The PDK used here is ASAP7 with modified .lib files: the timing, capacitance and power values were changed, while the .lef, .gds and wire RC files are unchanged. All results below are for the modified .lib, and differ from what the original PDK gives.

--- config.mk ---
export PLATFORM = asap7
export DESIGN_NAME = dmem_port_arbiter
export DESIGN_NICKNAME = d
export VERILOG_FILES = /design/src/rtl/dmem_port_arbiter.sv
export SDC_FILE = /design/constraint.sdc
export NUM_CORES = 1
export LEC_CHECK = 0
export BC_NLDM_LIB_FILES = /design/modified/asap7sc7p5t_AO_RVT_FF_nldm_211120.lib /design/modified/asap7sc7p5t_INVBUF_RVT_FF_nldm_220122.lib /design/modified/asap7sc7p5t_OA_RVT_FF_nldm_211120.lib /design/modified/asap7sc7p5t_SIMPLE_RVT_FF_nldm_211120.lib /design/modified/asap7sc7p5t_SEQ_RVT_FF_nldm_220123.lib
export BUFFER_PORTS_ARGS = -buffer_cell BUFx4_ASAP7_75t_R
export CORE_ASPECT_RATIO = 0.9
export CORE_MARGIN = 1
export CORE_UTILIZATION = 51
export CORNER = BC
export DETAILED_ROUTE_END_ITERATION = 6
export PLACE_DENSITY = 0.93
export SLEW_MARGIN = 20
export SYNTH_ARGS = -nofsm -noshare
export SYNTH_HDL_FRONTEND = slang
export SYNTH_SLANG_ARGS = --single-unit
export TNS_END_PERCENT = 100
--- constraint.sdc ---
# times in ps, capacitances in fF
create_clock -name clk -period 159 [get_ports clk]
set_clock_uncertainty 20 [all_clocks]
set_input_delay 31.8 -clock clk [delete_from_list [all_inputs] [get_ports clk]]
set_output_delay 31.8 -clock clk [all_outputs]
set_load 3 [all_outputs]
--- src/rtl/dmem_port_arbiter.sv ---
// Purpose: shares one single-port fixed-latency data memory between IF (read) and MEM (read/write).
// Latency: dm_en one cycle after grant; write done +2, read done +2+READ_LATENCY cycles from request.
// Backpressure: requesters hold req until done; *_stall = req & ~done, MEM wins, done cycle masks its owner.
module dmem_port_arbiter #(
  parameter int unsigned ADDR_WIDTH   = 32,
  parameter int unsigned DATA_WIDTH   = 32,
  parameter int unsigned READ_LATENCY = 1
) (
  input  logic                  clk,
  input  logic                  rst_n,
  input  logic                  if_req,
  input  logic [ADDR_WIDTH-1:0] if_addr,
  output logic [DATA_WIDTH-1:0] if_rdata,
  output logic                  if_done,
  output logic                  if_stall,
  input  logic                  mem_req,
  input  logic                  mem_wr,
  input  logic [ADDR_WIDTH-1:0] mem_addr,
  input  logic [DATA_WIDTH-1:0] mem_wdata,
  output logic [DATA_WIDTH-1:0] mem_rdata,
  output logic                  mem_done,
  output logic                  mem_stall,
  output logic                  dm_en,
  output logic                  dm_we,
  output logic [ADDR_WIDTH-1:0] dm_addr,
  output logic [DATA_WIDTH-1:0] dm_wdata,
  input  logic [DATA_WIDTH-1:0] dm_rdata
);

  typedef enum logic [1:0] {
    IDLE   = 2'd0,
    ACCESS = 2'd1,
    WAIT   = 2'd2
  } state_t;

  localparam int unsigned CW = (READ_LATENCY > 1) ? $clog2(READ_LATENCY) : 1;

  state_t        state;
  logic          owner_mem;  // 1: access in flight belongs to MEM, 0: to IF
  logic [CW-1:0] lat_cnt;
  logic          mem_elig;
  logic          if_elig;

  // A requester completing this cycle still has req high; mask it so it is not served twice.
  assign mem_elig  = mem_req & ~mem_done;
  assign if_elig   = if_req & ~if_done;

  // Stalls follow the handshake directly so the hazard unit sees them in the done cycle.
  assign if_stall  = if_req & ~if_done;
  assign mem_stall = mem_req & ~mem_done;

  // Arbitration FSM: grant in IDLE, one strobe cycle in ACCESS, count out read latency in WAIT.
  always_ff @(posedge clk or negedge rst_n) begin
    if (!rst_n) begin
      state     <= IDLE;
      owner_mem <= 1'b0;
      lat_cnt   <= '0;
      dm_en     <= 1'b0;
      dm_we     <= 1'b0;
      dm_addr   <= '0;
      dm_wdata  <= '0;
      if_rdata  <= '0;
      mem_rdata <= '0;
      if_done   <= 1'b0;
      mem_done  <= 1'b0;
    end else begin
      if_done  <= 1'b0;
      mem_done <= 1'b0;
      case (state)
        IDLE: begin
          if (mem_elig) begin
            owner_mem <= 1'b1;
            dm_en     <= 1'b1;
            dm_we     <= mem_wr;
            dm_addr   <= mem_addr;
            dm_wdata  <= mem_wdata;
            state     <= ACCESS;
          end else if (if_elig) begin
            owner_mem <= 1'b0;
            dm_en     <= 1'b1;
            dm_we     <= 1'b0;
            dm_addr   <= if_addr;
            state     <= ACCESS;
          end
        end
        ACCESS: begin
          dm_en <= 1'b0;
          dm_we <= 1'b0;
          if (dm_we) begin
            // Only MEM can write, so a write always completes to MEM without touching rdata.
            mem_done <= 1'b1;
            state    <= IDLE;
          end else begin
            lat_cnt <= CW'(READ_LATENCY - 1);
            state   <= WAIT;
          end
        end
        WAIT: begin
          if (lat_cnt == '0) begin
            if (owner_mem) begin
              mem_rdata <= dm_rdata;
              mem_done  <= 1'b1;
            end else begin
              if_rdata <= dm_rdata;
              if_done  <= 1'b1;
            end
            state <= IDLE;
          end else begin
            lat_cnt <= lat_cnt - CW'(1);
          end
        end
        default: state <= IDLE;
      endcase
    end
  end

endmodule

--- asap7_excerpts/config.mk ---
# Excerpt of asap7/config.mk
# The design's config.mk overrides what is set with ?=.
export DONT_USE_CELLS          = *x1p*_ASAP7* *xp*_ASAP7*
export DONT_USE_CELLS          += SDF* ICG*
export MIN_ROUTING_LAYER       ?= M2
export MIN_CLK_ROUTING_LAYER   ?= M4
export MAX_ROUTING_LAYER       ?= M7
--- asap7_excerpts/tech.lef ---
# Excerpt of asap7/lef/asap7_tech_1x_201209.lef
LAYER M1
  TYPE ROUTING ;
  DIRECTION VERTICAL ;
  PITCH 0.036 ;
  WIDTH 0.018 ;
END M1
LAYER M2
  TYPE ROUTING ;
  DIRECTION HORIZONTAL ;
  WIDTH 0.018 ;
  PITCH 0.045 0.036 ;
END M2
LAYER M3
  TYPE ROUTING ;
  DIRECTION VERTICAL ;
  PITCH 0.036 ;
  WIDTH 0.018 ;
END M3
LAYER M4
  TYPE ROUTING ;
  DIRECTION HORIZONTAL ;
  PITCH 0.048 ;
  WIDTH 0.024 ;
END M4
LAYER M5
  TYPE ROUTING ;
  DIRECTION VERTICAL ;
  PITCH 0.048 ;
  WIDTH 0.024 ;
END M5
LAYER M6
  TYPE ROUTING ;
  DIRECTION HORIZONTAL ;
  PITCH 0.064 ;
  WIDTH 0.032 ;
END M6
LAYER M7
  TYPE ROUTING ;
  DIRECTION VERTICAL ;
  PITCH 0.064 ;
  WIDTH 0.032 ;
  TYPE ROUTING ;
  DIRECTION VERTICAL ;
END M7
# Excerpt of asap7/lef/asap7sc7p5t_28_R_1x_220121a.lef
SITE asap7sc7p5t
  CLASS CORE ;
  SIZE 0.054 BY 0.270 ;
END asap7sc7p5t
--- asap7_excerpts/setRC.tcl ---
# Excerpt of asap7/setRC.tcl
# Resistance in kohm and capacitance in fF, per um of wire. Final timing uses extracted values instead.
set_layer_rc -layer M2 -resistance 4.62311E-02 -capacitance 1.84542E-01
set_layer_rc -layer M3 -resistance 3.63251E-02 -capacitance 1.53955E-01
set_layer_rc -layer M4 -resistance 2.03083E-02 -capacitance 1.89434E-01
set_layer_rc -layer M5 -resistance 1.93005E-02 -capacitance 1.71593E-01
set_layer_rc -layer M6 -resistance 1.18619E-02 -capacitance 1.76146E-01
set_layer_rc -layer M7 -resistance 1.25311E-02 -capacitance 1.47030E-01
set_wire_rc -signal -resistance 3.23151E-02 -capacitance 1.73323E-01
set_wire_rc -clock -resistance 5.13971E-02 -capacitance 1.44549E-01
--- asap7_excerpts/modified/cells.lib ---
/* Modified .lib (not the original ASAP7 values) */
/* An excerpt, not the whole library; the values are the modified ones that the flow read. Cells:
   for some kinds of gate, the type with the most total area after synthesis of run 1. It also
   covers part of the worst setup path after layout of run 1. Delay tables are given for some arcs
   of that path, cut to the rows and columns near its slews and loads. Further tables are examples,
   with their first few index points only. All files have the units and conditions of the first.
   Other cells, attributes and tables are omitted. */
/* /design/modified/asap7sc7p5t_AO_RVT_FF_nldm_211120.lib (modified) */
library (asap7sc7p5t_AO_RVT_FF_nldm_211120) {
  delay_model : table_lookup;
  capacitive_load_unit (1,ff);
  leakage_power_unit : "1pW";
  time_unit : "1ps";
  voltage_unit : "1V";
  input_threshold_pct_fall : 50;
  input_threshold_pct_rise : 50;
  nom_voltage : 0.77;
  output_threshold_pct_fall : 50;
  output_threshold_pct_rise : 50;
  slew_lower_threshold_pct_fall : 10;
  slew_lower_threshold_pct_rise : 10;
  slew_upper_threshold_pct_fall : 90;
  slew_upper_threshold_pct_rise : 90;
  lu_table_template (delay_template_7x7_x1) {
    variable_1 : input_net_transition;
    variable_2 : total_output_net_capacitance;
  }
  power_lut_template (power_template_7x7_x1) {
    variable_1 : input_transition_time;
    variable_2 : total_output_net_capacitance;
  }
  cell (AO21x1_ASAP7_75t_R) {
    area : 0.08748;
    leakage_power () {
      value : 95.9577;
    }
    pin (Y) {
      direction : output;
      function : "(A1 * A2) + (B)";
      timing () {
        related_pin : "A1";
        timing_sense : positive_unate;
        timing_type : combinational;
        cell_rise (delay_template_7x7_x1) {
          index_1 ("5, 10, 20");
          index_2 ("0.72, 1.44, 2.88");
          values ( \
            "10.2136, 12.0977, 15.4726", \
            "10.9408, 12.8281, 16.1984", \
            "12.1449, 14.0667, 17.4729" \
          );
        }
      }
      internal_power () {
        related_pin : "B";
        when : "(!A1 * !A2)";
        rise_power (power_template_7x7_x1) {
          index_1 ("5, 10, 20");
          index_2 ("0.72, 1.44, 2.88");
          values ( \
            "0.153212, 0.16042, 0.166671", \
            "0.145856, 0.151787, 0.158257", \
            "0.141548, 0.146925, 0.153757" \
          );
        }
      }
    }
    pin (A1) {
      direction : input;
      capacitance : 0.452606;
      rise_capacitance : 0.452606;
      fall_capacitance : 0.446466;
    }
    pin (A2) {
      direction : input;
      capacitance : 0.462946;
      rise_capacitance : 0.462946;
      fall_capacitance : 0.462821;
    }
    pin (B) {
      direction : input;
      capacitance : 0.463158;
      rise_capacitance : 0.457577;
      fall_capacitance : 0.463158;
    }
  }
}
/* /design/modified/asap7sc7p5t_INVBUF_RVT_FF_nldm_220122.lib (modified) */
library (asap7sc7p5t_INVBUF_RVT_FF_nldm_211120) {
  lu_table_template (delay_template_7x7_x1) {
    variable_1 : input_net_transition;
    variable_2 : total_output_net_capacitance;
  }
  cell (BUFx2_ASAP7_75t_R) {
    area : 0.0729;
    leakage_power () {
      value : 86.1088;
    }
    pin (Y) {
      direction : output;
      function : "A";
    }
    pin (A) {
      direction : input;
      capacitance : 0.571272;
      rise_capacitance : 0.571272;
      fall_capacitance : 0.570939;
    }
  }
  cell (BUFx4f_ASAP7_75t_R) {
    area : 0.11664;
    pin (Y) {
      direction : output;
      function : "A";
      timing () {
        related_pin : "A";
        timing_sense : positive_unate;
        timing_type : combinational;
        cell_fall (delay_template_7x7_x1) {
          index_1 ("5, 10");
          index_2 ("2.88, 5.76");
          values ( \
            "9.74252, 11.4047", \
            "11.024, 12.6903" \
          );
        }
      }
    }
    pin (A) {
      direction : input;
      capacitance : 1.07905;
      rise_capacitance : 1.07905;
      fall_capacitance : 1.0785;
    }
  }
  cell (BUFx6f_ASAP7_75t_R) {
    area : 0.1458;
    pin (Y) {
      direction : output;
      function : "A";
      timing () {
        related_pin : "A";
        timing_sense : positive_unate;
        timing_type : combinational;
        cell_fall (delay_template_7x7_x1) {
          index_1 ("5, 10, 20");
          index_2 ("2.88, 5.76, 11.52");
          values ( \
            "8.8632, 10.1027, 12.1856", \
            "10.1575, 11.3879, 13.4862", \
            "12.4949, 13.7444, 15.8042" \
          );
        }
      }
    }
    pin (A) {
      direction : input;
      capacitance : 1.31983;
      rise_capacitance : 1.31983;
      fall_capacitance : 1.31632;
    }
  }
  cell (INVx1_ASAP7_75t_R) {
    area : 0.04374;
    leakage_power () {
      value : 29.6807;
    }
    pin (Y) {
      direction : output;
      function : "!A";
    }
    pin (A) {
      direction : input;
      capacitance : 0.471764;
      rise_capacitance : 0.471738;
      fall_capacitance : 0.471764;
    }
  }
  cell (INVx2_ASAP7_75t_R) {
    area : 0.05832;
    pin (Y) {
      direction : output;
      function : "!A";
      timing () {
        related_pin : "A";
        timing_sense : negative_unate;
        timing_type : combinational;
        cell_fall (delay_template_7x7_x1) {
          index_1 ("5, 10");
          index_2 ("1.44, 2.88, 5.76");
          values ( \
            "3.75838, 5.21171, 8.05484", \
            "4.69468, 6.46822, 9.37154" \
          );
        }
      }
    }
    pin (A) {
      direction : input;
      capacitance : 0.91111;
      rise_capacitance : 0.910448;
      fall_capacitance : 0.91111;
    }
  }
}
/* /design/modified/asap7sc7p5t_OA_RVT_FF_nldm_211120.lib (modified) */
library (asap7sc7p5t_OA_RVT_FF_nldm_211120) {
  lu_table_template (delay_template_7x7_x1) {
    variable_1 : input_net_transition;
    variable_2 : total_output_net_capacitance;
  }
  power_lut_template (power_template_7x7_x1) {
    variable_1 : input_transition_time;
    variable_2 : total_output_net_capacitance;
  }
  cell (OA21x2_ASAP7_75t_R) {
    area : 0.10206;
    leakage_power () {
      value : 113.657;
    }
    pin (Y) {
      direction : output;
      function : "(A1 * B) + (A2 * B)";
      timing () {
        related_pin : "A1";
        timing_sense : positive_unate;
        timing_type : combinational;
        cell_rise (delay_template_7x7_x1) {
          index_1 ("5, 10, 20");
          index_2 ("1.44, 2.88, 5.76");
          values ( \
            "13.2553, 15.4, 19.0736", \
            "14.4939, 16.6391, 20.3099", \
            "16.8685, 18.9916, 22.655" \
          );
        }
      }
      internal_power () {
        related_pin : "B";
        when : "(!A1 * A2)";
        rise_power (power_template_7x7_x1) {
          index_1 ("5, 10, 20");
          index_2 ("1.44, 2.88");
          values ( \
            "0.325017, 0.340058", \
            "0.316185, 0.330228", \
            "0.309066, 0.319115" \
          );
        }
      }
    }
    pin (A1) {
      direction : input;
      capacitance : 0.513236;
      rise_capacitance : 0.5064;
      fall_capacitance : 0.513236;
    }
    pin (A2) {
      direction : input;
      capacitance : 0.538247;
      rise_capacitance : 0.538247;
      fall_capacitance : 0.538189;
    }
    pin (B) {
      direction : input;
      capacitance : 0.528146;
      rise_capacitance : 0.528146;
      fall_capacitance : 0.522279;
    }
  }
}
/* /design/modified/asap7sc7p5t_SIMPLE_RVT_FF_nldm_211120.lib (modified) */
library (asap7sc7p5t_SIMPLE_RVT_FF_nldm_250407) {
  lu_table_template (delay_template_7x7) {
    variable_1 : input_net_transition;
    variable_2 : total_output_net_capacitance;
  }
  cell (AND4x1_ASAP7_75t_R) {
    area : 0.10206;
    cell_leakage_power : 75.4528;
    leakage_power () {
      value : 75.4528;
    }
    pin (Y) {
      direction : output;
      function : "(A * B * C * D)";
      timing () {
        related_pin : "A";
        timing_sense : positive_unate;
        timing_type : combinational;
        cell_rise (delay_template_7x7) {
          index_1 ("5, 10");
          index_2 ("0.72, 1.44");
          values ( \
            "12.9433, 14.9053", \
            "13.7305, 15.6916" \
          );
        }
      }
    }
    pin (A) {
      direction : input;
      capacitance : 0.486617;
      rise_capacitance : 0.485727;
      fall_capacitance : 0.486617;
    }
    pin (B) {
      direction : input;
      capacitance : 0.454256;
      rise_capacitance : 0.454256;
      fall_capacitance : 0.446454;
    }
    pin (C) {
      direction : input;
      capacitance : 0.452962;
      rise_capacitance : 0.452962;
      fall_capacitance : 0.444468;
    }
    pin (D) {
      direction : input;
      capacitance : 0.466241;
      rise_capacitance : 0.466241;
      fall_capacitance : 0.457208;
    }
  }
  cell (NAND2x1_ASAP7_75t_R) {
    area : 0.08748;
    cell_leakage_power : 47.4648;
    leakage_power () {
      value : 47.4648;
    }
    pin (Y) {
      direction : output;
      function : "(!A) + (!B)";
    }
    pin (A) {
      direction : input;
      capacitance : 0.766076;
      rise_capacitance : 0.766076;
      fall_capacitance : 0.74217;
    }
    pin (B) {
      direction : input;
      capacitance : 0.76719;
      rise_capacitance : 0.766047;
      fall_capacitance : 0.76719;
    }
  }
  cell (NAND2x2_ASAP7_75t_R) {
    area : 0.1458;
    pin (Y) {
      direction : output;
      function : "(!A) + (!B)";
      timing () {
        related_pin : "A";
        timing_sense : negative_unate;
        timing_type : combinational;
        cell_rise (delay_template_7x7) {
          index_1 ("5, 10");
          index_2 ("2.88, 5.76, 11.52");
          values ( \
            "5.73472, 8.04542, 12.5886", \
            "6.71331, 9.03874, 13.5958" \
          );
        }
      }
    }
    pin (A) {
      direction : input;
      capacitance : 1.49035;
      rise_capacitance : 1.49035;
      fall_capacitance : 1.44569;
    }
    pin (B) {
      direction : input;
      capacitance : 1.57745;
      rise_capacitance : 1.57474;
      fall_capacitance : 1.57745;
    }
  }
  cell (NOR2x1_ASAP7_75t_R) {
    area : 0.08748;
    cell_leakage_power : 30.2761;
    leakage_power () {
      value : 30.2761;
    }
    pin (Y) {
      direction : output;
      function : "(!A * !B)";
      timing () {
        related_pin : "A";
        timing_sense : negative_unate;
        timing_type : combinational;
        cell_rise (delay_template_7x7) {
          index_1 ("5, 10, 20");
          index_2 ("0.72, 1.44");
          values ( \
            "5.90341, 7.54702", \
            "6.96379, 8.65986", \
            "8.3299, 10.3521" \
          );
        }
      }
    }
    pin (A) {
      direction : input;
      capacitance : 0.936918;
      rise_capacitance : 0.905365;
      fall_capacitance : 0.936918;
    }
    pin (B) {
      direction : input;
      capacitance : 0.949603;
      rise_capacitance : 0.949603;
      fall_capacitance : 0.947918;
    }
  }
  cell (OR4x1_ASAP7_75t_R) {
    area : 0.10206;
    cell_leakage_power : 58.0466;
    leakage_power () {
      value : 58.0466;
    }
    pin (Y) {
      direction : output;
      function : "(A) + (B) + (C) + (D)";
      timing () {
        related_pin : "A";
        timing_sense : positive_unate;
        timing_type : combinational;
        cell_rise (delay_template_7x7) {
          index_1 ("5, 10");
          index_2 ("0.72, 1.44");
          values ( \
            "6.14215, 7.41034", \
            "7.01976, 8.28947" \
          );
        }
      }
    }
    pin (A) {
      direction : input;
      capacitance : 0.505836;
      rise_capacitance : 0.505836;
      fall_capacitance : 0.504643;
    }
    pin (B) {
      direction : input;
      capacitance : 0.472507;
      rise_capacitance : 0.463651;
      fall_capacitance : 0.472507;
    }
    pin (C) {
      direction : input;
      capacitance : 0.471497;
      rise_capacitance : 0.461743;
      fall_capacitance : 0.471497;
    }
    pin (D) {
      direction : input;
      capacitance : 0.485441;
      rise_capacitance : 0.474836;
      fall_capacitance : 0.485441;
    }
  }
  cell (TIEHIx1_ASAP7_75t_R) {
    area : 0.04374;
    cell_leakage_power : 0.977276;
    leakage_power () {
      value : 0.977276;
    }
    pin (H) {
      direction : output;
      function : "1";
    }
  }
}
/* /design/modified/asap7sc7p5t_SEQ_RVT_FF_nldm_220123.lib (modified) */
library (asap7sc7p5t_SEQ_RVT_FF_nldm_220123) {
  lu_table_template (delay_template_7x7) {
    variable_1 : input_net_transition;
    variable_2 : total_output_net_capacitance;
  }
  power_lut_template (passive_power_template_7x1) {
    variable_1 : input_transition_time;
  }
  cell (DFFASRHQNx1_ASAP7_75t_R) {
    area : 0.37908;
    leakage_power () {
      value : 190.671;
    }
    pin (QN) {
      direction : output;
      function : "IQN";
      timing () {
        related_pin : "CLK";
        timing_sense : non_unate;
        timing_type : rising_edge;
        cell_fall (delay_template_7x7) {
          index_1 ("5, 10");
          index_2 ("1.44, 2.88, 5.76");
          values ( \
            "21.838, 25.2486, 30.4505", \
            "22.6681, 26.079, 31.2794" \
          );
        }
      }
    }
    pin (CLK) {
      direction : input;
      capacitance : 0.367301;
      rise_capacitance : 0.367301;
      fall_capacitance : 0.367159;
      internal_power () {
        when : "(!D * !RESETN * !SETN * !QN)";
        rise_power (passive_power_template_7x1) {
          index_1 ("5, 10, 20");
          values ( \
            "0.37464, 0.369219, 0.363969" \
          );
        }
      }
    }
    pin (D) {
      direction : input;
      capacitance : 0.455103;
      rise_capacitance : 0.455103;
      fall_capacitance : 0.452973;
    }
    pin (RESETN) {
      direction : input;
      capacitance : 0.586124;
      rise_capacitance : 0.586124;
      fall_capacitance : 0.584221;
    }
    pin (SETN) {
      direction : input;
      capacitance : 0.850056;
      rise_capacitance : 0.84834;
      fall_capacitance : 0.850056;
    }
    ff (IQN,IQNN) {
      clear : "!SETN";
      clocked_on : "CLK";
      next_state : "!D";
      preset : "!RESETN";
    }
  }
}
Results with the modified .lib:
The excerpt's cells in the synthesized netlist of run 1:

Cells by type
* DFFASRHQNx1: number 135, total area 51.176 sq um
* AO21x1: number 119, total area 10.410 sq um
* OA21x2: number 64, total area 6.532 sq um
* INVx1: number 138, total area 6.036 sq um
* AND4x1: number 33, total area 3.368 sq um
* OR4x1: number 32, total area 3.266 sq um
* BUFx2: number 40, total area 2.916 sq um
* NOR2x1: number 32, total area 2.799 sq um
* NAND2x1: number 3, total area 0.262 sq um
* BUFx6f: number 1, total area 0.146 sq um
* NAND2x2: number 1, total area 0.146 sq um
* INVx2: number 1, total area 0.058 sq um
* TIEHIx1: number 1, total area 0.044 sq um
* other types (9): number 64, total area 6.051 sq um
* total: number 664, total area 93.210 sq um

Cell delays on the worst setup path of the routed design of run 1:

With extracted wires. A load is pins plus wire; the timer also models wire resistance, so a delay can differ from the table's value at that load.

* kind: register to output
* clock arrival at the launching flip-flop: 44.5 ps

Arcs
* DFFASRHQNx1: arc CLK -> QN, transitions rise -> fall, input wire delay 0.0 ps, input transition 7.0 ps, fanout 2, load capacitance 2.95 fF, arc delay 25.5 ps, arrival at the output 70.0 ps
* BUFx6f: arc A -> Y, transitions fall -> fall, input wire delay 0.5 ps, input transition 15.1 ps, fanout 5, load capacitance 4.97 fF, arc delay 12.0 ps, arrival at the output 82.5 ps
* NAND2x2: arc A -> Y, transitions fall -> rise, input wire delay 0.7 ps, input transition 6.7 ps, fanout 3, load capacitance 3.07 fF, arc delay 6.1 ps, arrival at the output 89.3 ps
* INVx2: arc A -> Y, transitions rise -> fall, input wire delay 0.4 ps, input transition 8.6 ps, fanout 1, load capacitance 1.19 fF, arc delay 4.1 ps, arrival at the output 93.8 ps
* BUFx4f: arc A -> Y, transitions fall -> fall, input wire delay 0.1 ps, input transition 4.5 ps, fanout 1, load capacitance 3.39 fF, arc delay 9.7 ps, arrival at the output 103.6 ps

* data arrival time: 104.1 ps
* required time: 107.2 ps
* setup slack: 3.1 ps

Results with the modified .lib:
==> results of run 1 <==
state kept, by name (all words and copies together), names as in the netlist:
signal and cells:
if_done 1, state 2, dm_wdata 32, owner_mem 1
dm_addr 32, mem_rdata 32, mem_done 1, dm_we 1
dm_en 1, if_rdata 32
cell type report:
| class | count | area [um^2] |
|---|---|---|
| flip-flops and latches | 135 | 51.2 |
| repair buffers | 475 | 43.2 |
| multi-input cells | 336 | 31.7 |
| fillers | 656 | 34.3 |
| tie cells | 135 | 5.90 |
| clock buffers | 24 | 4.59 |
| well taps | 94 | 2.74 |
| inverters | 139 | 6.11 |
| clock inverters | 8 | 0.583 |
worst register-to-register path, delay by kind of cell, from the launching register on:
kind / cells / stage delay (ps)
compound gates: 1 / 25
flops: 1 / 29
simple gates: 2 / 57
worst min path at each step:
| stage | endpoint | cells after the start | from | slack [ps] |
|---|---|---|---|---|
| 5_1_grt | dm_wdata[6] | 4 | mem_wdata[6] | -0.2 |
| 2_1_floorplan | dm_en | 1 | dm_en | 0.02 |
| 3_5_place_dp | if_rdata[30] | 1 | if_rdata[30] | 1 |
| 6_report | if_rdata[30] | 1 | if_rdata[30] | 2 |
| 3_3_place_gp | if_rdata[30] | 1 | if_rdata[30] | 1 |
| 4_1_cts | dm_wdata[2] | 4 | mem_wdata[2] | 0.01 |
through the flow:
step	area (um^2)	instances	worst slack, ps	utilization	hold WS (ps)
detailed placement	127	1130	12.9	0.706	1.33
floorplan	99.1	798	39.7	-	0.0196
finish	146	1346	3.12	0.810	1.75
global placement	127	1130	15.0	0.706	0.961
CTS	145	1330	2.25	0.803	0.0138
global route	146	1346	-0.784	0.810	-0.189
cell usage in the layout, fill, tap and decap left out:
master,Yosys,routed
INVx2,1,2
BUFx2,40,180
BUFx3,11,23
TIEHIx1,1,135
INVx1,138,139
NAND2x2,1,2
AO21x2,10,10
BUFx16f,0,2
AO32x1,1,1
BUFx5,0,2
BUFx4f,0,4
NAND2x1,3,2
AND3x1,34,34
AOI21x1,2,2
OR4x1,32,32
AO21x1,119,119
AND2x2,3,3
BUFx6f,1,6
OA21x2,64,64
OR3x1,1,1
AO22x1,1,1
AND4x1,33,33
DFFASRHQNx1,135,135
BUFx10,0,16
NOR2x1,32,32
INVx3,0,3
BUFx4,0,266
INVx5,0,1
INVx4,0,2
what timing repair did:
item | 4_1_cts | 5_1_grt
pin swaps | 0 | 0
hold buffers | 166 | 14
gates resized for setup | 4 | 1
endpoints found under the hold margin | 168 | 14
endpoints found under the setup margin | 2 | 1
setup buffers | 2 | 2
power groups by stage:
stage	logic, mW	registers, mW	clock network (mW)
finish	5.35	2.75	1.65
global route	5.47	2.77	1.70
CTS	5.22	2.73	1.65
detailed placement	5.04	2.75	0
global placement	4.99	2.73	0
floorplan	3.17	2.71	0
layer usage:
metal / vias up / wire length (um) / global-route usage
M5: 2 / 157 / 0.0502
M2: 4832 / 847 / 0.314
M3: 1072 / 1590 / 0.310
M1: 3190 / - / -
M6: 2 / 0 / 0
M7: - / 0 / 0
M4: 182 / 529 / 0.0619
cell families after synthesis:
family / count (synthesis) / synth area share
AO/OA/AOI/OAI: 197 / 0.198
other: 1 / 0.000469
flip-flops: 135 / 0.549
AND/OR/NAND/NOR: 139 / 0.141
buffers and inverters: 192 / 0.111
==> reports/results.ini, run 1 <==
[min_path]
hold_path.class = flop to flop

[synth]
yosysWarnings = 1
async_flop_share = 1.00
synth-main-ff-cell = DFFASRHQNx1
ys_ff_latch = 135
yosysTopAreaCell = DFFASRHQNx1
ys_types = 22
yosysTopAreaCellShare = 0.549
ys_seq_area_frac = 0.549
avgSynthCellArea_um2 = 0.140
synth_area_um2 = 93.2
synth_cells = 664
yosysMostFrequentCell = INVx1
synth_area_leaders = DFFASRHQNx1 (55%), AO21x1 (11%), OA21x2 (7.0%)
yosys-top-cells-count = INVx1 (138), DFFASRHQNx1 (135), AO21x1 (119)

[worst_setup_path]
r2r-end = dm_addr[11]
rr_worst_depth = 3
path_delay_family = buffers and inverters
r2r-start = state[1]
r2r_slack_ps = 19
cp-end-kind = output port
critical_path.max_stage_delay_ps = 26
endpoint = mem_stall
critPathMaxFanout = 5
critPathBufInv = 3
crit_chain = BUFx6f, NAND2x2, INVx2, BUFx4f
slowest_stage = DFFASRHQNx1
worst-endpoint-required_ps = 107
crit_type = flop to output port
critPathArrivalTime_ps = 104
cp_num_cells = 4
critPathLaunch = mem_done
start_kind = flop

[detailed_routing]
vias = 9280
drcViolationCount = 0
firstDrtPassIters = 4
vias_per_cell = 6.89
postRouteAntennaNets = 0
wl_per_cell_um = 2.32
wl_mm = 3.12
drt_iter0_markers = 183

[floorplanning]
die-area_um2 = 241
pin_count = 267
core_area_um2 = 180
dieWidth_um = 16.3
start_util = 0.517
rows = 47
die_h_um = 14.8

[pwr]
pwr-share-seq = 0.282
power_density_nw_per_um2 = 66800
clkPwrFrac = 0.170
total_power_mw = 9.76
pwr-share-comb = 0.548
leakagePower_nw = 75.0
peakVddDrop_mv = 18.4
swShare = 0.286
p_sw_mw = 2.79
internal-power_mw = 6.97

[sta]
fmax_mhz = 6420
slew_headroom = 0.664
tightest_slew_ps = 108
drv_slew = 0
tns_ps = 0
hold_viol = 0
finalSetupViolations = 0
min_period_over_period = 0.980
min_period_ps = 156

[clock_tree]
clkSinkCount = 135
cts.clk_slew.worst_paths_ps = 8
htree_levels = 4
root_buffer = BUFx4
clockBufferDepth = 2
cts_tree = done
clock_latency_ps = 45
numCtsBuffers = 17

[place]
hpwl_mm = 1.87
gp_congestion = 0.592
portBuffers = 266

[layout]
drive_gt1_frac = 0.468
nNetsFinal = 1372
area_growth_pct = 56.6
diodes = 0

[global_routing]
grt_usage = 0.150
overflow = 0
grt_pass1_vias = 8385
grt_max_degree = 65
grt_pass1_wl_mm = 4.59

[outcome]
status = completed

[flow_run]
maxCapViolations = 0

(Power assumes the default switching activity.)
==> inputs of run 2 (changes only) <==
--- a/config.mk
+++ b/config.mk
@@ -7,12 +7,14 @@
 export LEC_CHECK = 0
 export BC_NLDM_LIB_FILES = /design/modified/asap7sc7p5t_AO_RVT_FF_nldm_211120.lib /design/modified/asap7sc7p5t_INVBUF_RVT_FF_nldm_220122.lib /design/modified/asap7sc7p5t_OA_RVT_FF_nldm_211120.lib /design/modified/asap7sc7p5t_SIMPLE_RVT_FF_nldm_211120.lib /design/modified/asap7sc7p5t_SEQ_RVT_FF_nldm_220123.lib
 export BUFFER_PORTS_ARGS = -buffer_cell BUFx4_ASAP7_75t_R
+export CELL_PAD_IN_SITES_DETAIL_PLACEMENT = 0
+export CELL_PAD_IN_SITES_GLOBAL_PLACEMENT = 1
 export CORE_ASPECT_RATIO = 0.9
 export CORE_MARGIN = 1
-export CORE_UTILIZATION = 51
+export CORE_UTILIZATION = 39
 export CORNER = BC
 export DETAILED_ROUTE_END_ITERATION = 6
-export PLACE_DENSITY = 0.93
+export PLACE_DENSITY = 0.8
 export SLEW_MARGIN = 20
 export SYNTH_ARGS = -nofsm -noshare
 export SYNTH_HDL_FRONTEND = slang
Results with the modified .lib:
==> reports/results.ini, run 2 (same netlist as run 1, synthesis figures left out) <==
[outcome]
status = completed  ; unchanged

[clock_tree]
clock_latency_ps = 45  ; about the same
cts_tree = done  ; unchanged
htree_levels = 4  ; unchanged
cts.clk_slew.worst_paths_ps = 8  ; about the same
clkSinkCount = 135  ; unchanged
clockBufferDepth = 2  ; unchanged
numCtsBuffers = 17  ; unchanged
root_buffer = BUFx4  ; unchanged

[worst_setup_path]
critPathArrivalTime_ps = 101  ; was 104 ps
critPathMaxFanout = 3  ; was 5
path_delay_family = flip-flops  ; was buffers and inverters
worst-endpoint-required_ps = 107  ; about the same
r2r_slack_ps = 16  ; was 19 ps
crit_type = flop to output port  ; unchanged
crit_chain = NAND2x2, INVx1, BUFx4  ; was BUFx6f, NAND2x2, INVx2, BUFx4f
critPathBufInv = 2  ; was 3
start_kind = flop  ; unchanged
slowest_stage = DFFASRHQNx1  ; unchanged
critical_path.max_stage_delay_ps = 27  ; was 26 ps
cp-end-kind = output port  ; unchanged

[layout]
nNetsFinal = 1405  ; was 1372
area_growth_pct = 60.1  ; was 56.6%
fill_cells = 1221  ; was 656
layout_commonest_cell = BUFx4  ; unchanged
drive_gt1_frac = 0.482  ; was 0.468
final_cell_mix = BUFx4 (266), BUFx2 (213), INVx1 (139)  ; was BUFx4 (266), BUFx2 (180), INVx1 (139)
diodes = 0  ; unchanged

[floorplanning]
dieWidth_um = 18.3  ; was 16.3 um
core_area_um2 = 237  ; was 180 um^2
die_h_um = 16.7  ; was 14.8 um
die-area_um2 = 305  ; was 241 um^2
start_util = 0.393  ; was 0.517
rows = 54  ; was 47
pin_count = 267  ; unchanged

[sta]
hold_viol = 0  ; unchanged
fmax_mhz = 6530  ; was 6420 MHz
drv_slew = 0  ; unchanged
finalSetupViolations = 0  ; unchanged
tightest_slew_ps = 101  ; was 108 ps
min_period_ps = 153  ; was 156 ps
min_period_over_period = 0.963  ; was 0.980
slew_headroom = 0.685  ; was 0.664
rsz0062_at_grt = false
tns_ps = 0  ; unchanged

[detailed_routing]
drt_iter0_markers = 199  ; was 183
vias = 8773  ; was 9280
wl_mm = 2.77  ; was 3.12 mm
postRouteAntennaNets = 0  ; unchanged
drcViolationCount = 0  ; unchanged
wl_per_cell_um = 1.99  ; was 2.32 um
firstDrtPassIters = 4  ; unchanged
vias_per_cell = 6.30  ; was 6.89

[pwr]
peakVddDrop_mv = 27.8  ; was 18.4 mV
power_density_nw_per_um2 = 65500  ; was 66800 nW/um^2
total_power_mw = 9.78  ; was 9.76 mW
leakagePower_nw = 76.6  ; was 75.0 nW

[global_routing]
grt_pass1_vias = 8025  ; was 8385
grt_pass1_wl_mm = 4.22  ; was 4.59 mm
overflow = 0  ; unchanged
grt_usage = 0.107  ; was 0.150
grt_max_degree = 65  ; unchanged

[place]
hpwl_mm = 1.88  ; was 1.87 mm
gp_congestion = 0.547  ; was 0.592
portBuffers = 266  ; unchanged

[flow_run]
maxCapViolations = 0  ; unchanged

[min_path]
hold_path.class = flop to flop  ; unchanged

## run 2: cell types whose count changed in the layout (fill, tap and decap cells not counted)
cell,change
BUFx2,+33
INVx3,-1
INVx2,-1
CKINVDCx5p33,+1
INVx4,+2
BUFx5,-2
BUFx16f,+1
## run 2: worst paths after layout
| check | endpoint | from | depth (start not counted) |
|---|---|---|---|
| setup reg to reg | dm_wdata[13] | mem_done | 6 |
| hold / removal | if_rdata[30] | if_rdata[30] | 1 |
| min in group asynchronous | dm_addr[21] | rst_n | 5 |
| hold reg to reg | if_rdata[30] | if_rdata[30] | 1 |
| max in group asynchronous | mem_rdata[30] | rst_n | 5 |
| setup / recovery | mem_stall | mem_done | 3 |
## run 2: layout make-up
type | count | area, um^2 | area share
flip-flops and latches | 135 | 51.2 | 0.343
repair buffers | 508 | 45.6 | 0.305
inverters | 139 | 6.09 | 0.0408
multi-input cells | 336 | 31.7 | 0.212
clock inverters | 9 | 0.962 | 0.00645
well taps | 108 | 3.15 | 0.0211
tie cells | 135 | 5.90 | 0.0396
clock buffers | 23 | 4.68 | 0.0314
## run 2: report_power, final
part	internal (mW)	leakage, nW	switching [mW]	total (mW)
Clock	1.24	4.90	0.465	1.71
Combinational	3.34	55.9	2.01	5.35
Sequential	2.50	15.9	0.219	2.72
## run 2: per-layer routing
layer,global-route usage,wire [um],vias to the layer above
M5,0.0352,137,0
M7,0,0,-
M6,0,0,0
M1,-,-,3256
M2,0.254,1040,4656
M4,0.0437,333,174
M3,0.199,1250,687
## run 2: what timing repair did
item,in CTS,in global routing
endpoints found under the setup margin,2,2
resized for setup,4,0
setup buffers,4,0
hold buffers,177,36
hold endpoints to repair,162,36
## run 2: stage by stage
stage | std cells | hold slack [ps] | worst slack [ps] | cell area (um^2) | utilization
after floorplan | 798 | 0.0196 | 39.7 | 99.1 | -
after global placement | 1145 | 0.963 | 14.6 | 128 | 0.539
after detailed placement | 1145 | 1.26 | 13.8 | 128 | 0.539
after CTS | 1358 | 0.0160 | 0.613 | 147 | 0.619
after global routing | 1393 | 0.275 | 0.735 | 149 | 0.630
final | 1393 | 1.38 | 5.85 | 149 | 0.630
==> inputs of run 3 (changes only) <==
--- a/config.mk
+++ b/config.mk
@@ -13,8 +13,10 @@
 export CORE_MARGIN = 1
 export CORE_UTILIZATION = 39
 export CORNER = BC
+export CTS_CLUSTER_SIZE = 20
 export DETAILED_ROUTE_END_ITERATION = 6
 export PLACE_DENSITY = 0.8
+export RECOVER_POWER = 100
 export SLEW_MARGIN = 20
 export SYNTH_ARGS = -nofsm -noshare
 export SYNTH_HDL_FRONTEND = slang
Results with the modified .lib:
==> reports/results.ini, run 3 (same netlist as run 1, synthesis figures left out) <==
[global_routing]
grt_usage = 0.107  ; unchanged
grt_pass1_vias = 8025  ; unchanged
overflow = 0  ; unchanged
grt_pass1_wl_mm = 4.22  ; unchanged
grt_max_degree = 65  ; unchanged

[detailed_routing]
vias_per_cell = 6.30  ; unchanged
wl_mm = 2.78  ; was 2.77 mm
postRouteAntennaNets = 0  ; unchanged
wl_m3_mm = 1.27  ; was 1.25 mm
drcViolationCount = 0  ; unchanged
vias = 8773  ; unchanged
wl_m4_um = 333  ; unchanged
wl_per_cell_um = 2.00  ; was 1.99 um
firstDrtPassIters = 4  ; unchanged
wl_m2_mm = 1.04  ; about the same
drt_iter0_markers = 194  ; was 199

[sta]
hold_viol = 0  ; unchanged
rsz0062_at_grt = false  ; unchanged
drv_slew = 0  ; unchanged
setup_slack_ps = 6.31  ; was 5.85 ps
slew_headroom = 0.712  ; was 0.685
tns_ps = 0  ; unchanged
fmax_mhz = 6550  ; was 6530 MHz
fin_hold_ws_ps = 1.38  ; about the same
tightest_slew_ps = 92.3  ; was 101 ps
finalSetupViolations = 0  ; unchanged
min_period_over_period = 0.960  ; was 0.963
min_period_ps = 153  ; about the same

[layout]
final_cell_mix = BUFx4 (266), BUFx2 (228), INVx1 (140)  ; was BUFx4 (266), BUFx2 (213), INVx1 (139)
area_growth_pct = 59.6  ; was 60.1%
fill_cells = 1230  ; was 1221
finish.instance_area_um2 = 149  ; about the same
multi_input_area_um2 = 31.7  ; unchanged
fin_cells = 1393  ; unchanged
fin_util = 0.628  ; was 0.630
layout_commonest_cell = BUFx4  ; unchanged
nNetsFinal = 1405  ; unchanged
seqCellArea_um2 = 51.2  ; unchanged
diodes = 0  ; unchanged
drive_gt1_frac = 0.481  ; was 0.482

[place]
hpwl_mm = 1.88  ; unchanged
gp_congestion = 0.547  ; unchanged
placed_cells = 1145  ; unchanged
portBuffers = 266  ; unchanged
post-place-ws_ps = 13.8  ; unchanged
dpl_cell_area_um2 = 128  ; unchanged

[worst_setup_path]
crit_type = flop to output port  ; unchanged
r2r_slack_ps = 12  ; was 16 ps
start_kind = flop  ; unchanged
critPathArrivalTime_ps = 101  ; about the same
worst-endpoint-required_ps = 107  ; about the same
critPathMaxFanout = 3  ; unchanged
cp-end-kind = output port  ; unchanged

[floorplanning]
die-area_um2 = 305  ; unchanged
rows = 54  ; unchanged
pin_count = 267  ; unchanged
start_util = 0.393  ; unchanged
core_area_um2 = 237  ; unchanged
die_h_um = 16.7  ; unchanged
dieWidth_um = 18.3  ; unchanged

[pwr]
total_power_mw = 9.75  ; was 9.78 mW
peakVddDrop_mv = 27.8  ; about the same
power_density_nw_per_um2 = 65500  ; about the same
leakagePower_nw = 76.0  ; was 76.6 nW

[flow_run]
maxCapViolations = 0  ; unchanged

[clock_tree]
clockBufferDepth = 2  ; unchanged
root_buffer = BUFx4  ; unchanged
cts_tree = done  ; unchanged
clock_latency_ps = 45  ; about the same
numCtsBuffers = 17  ; unchanged
cts.clk_slew.worst_paths_ps = 8  ; about the same
htree_levels = 4  ; unchanged
clkSinkCount = 135  ; unchanged

[min_path]
hold_path.class = flop to flop  ; unchanged

[outcome]
status = completed  ; unchanged

-- run 3: cell types whose count changed in the layout (fill, tap and decap cells not counted) --
cell,change
BUFx2,+15
BUFx6f,-3
INVx2,-1
INVx1,+1
BUFx3,-12
-- run 3: worst max-delay path: stages (launching register included) --
cell and delay (ps):
DFFASRHQNx1 27, NAND2x2 8, INVx1 5, BUFx4 15
-- run 3: repair_timing --
item,CTS,global route
setup endpoints to repair,2,2
setup buffers,4,0
hold endpoints to repair,162,36
resized for setup,4,0
hold buffers,177,36
-- run 3: cell type report --
type                    instances  share of cell area
clock inverters                 9             0.00647
repair buffers                508               0.304
tie cells                     135              0.0397
flip-flops and latches        135               0.344
inverters                     139              0.0409
multi-input cells             336               0.213
well taps                     108              0.0212
clock buffers                  23              0.0315
-- run 3: routing by layer --
metal / share of wire / track usage
M7: 0 / 0
M6: 0 / 0
M5: 0.049 / 0.0352
M4: 0.12 / 0.0437
M3: 0.46 / 0.199
M2: 0.37 / 0.254
-- run 3: path summary, 6_finish.rpt --
path,from,end,depth (start not counted)
min,if_rdata[30],if_rdata[30],1
max in group asynchronous,rst_n,mem_rdata[30],5
max reg2reg,mem_done,dm_wdata[3],6
min reg2reg,if_rdata[30],if_rdata[30],1
min in group asynchronous,rst_n,dm_addr[21],5
max,mem_done,mem_stall,3
-- run 3: power by group --
| group | leakage [nW] | internal [mW] | total [mW] | switching, mW |
|---|---|---|---|---|
| clock | 4.90 | 1.24 | 1.71 | 0.466 |
| combinational | 55.2 | 3.31 | 5.32 | 2.01 |
| sequential | 15.9 | 2.50 | 2.72 | 0.218 |
| total | 76.0 | 7.06 | 9.75 | 2.70 |
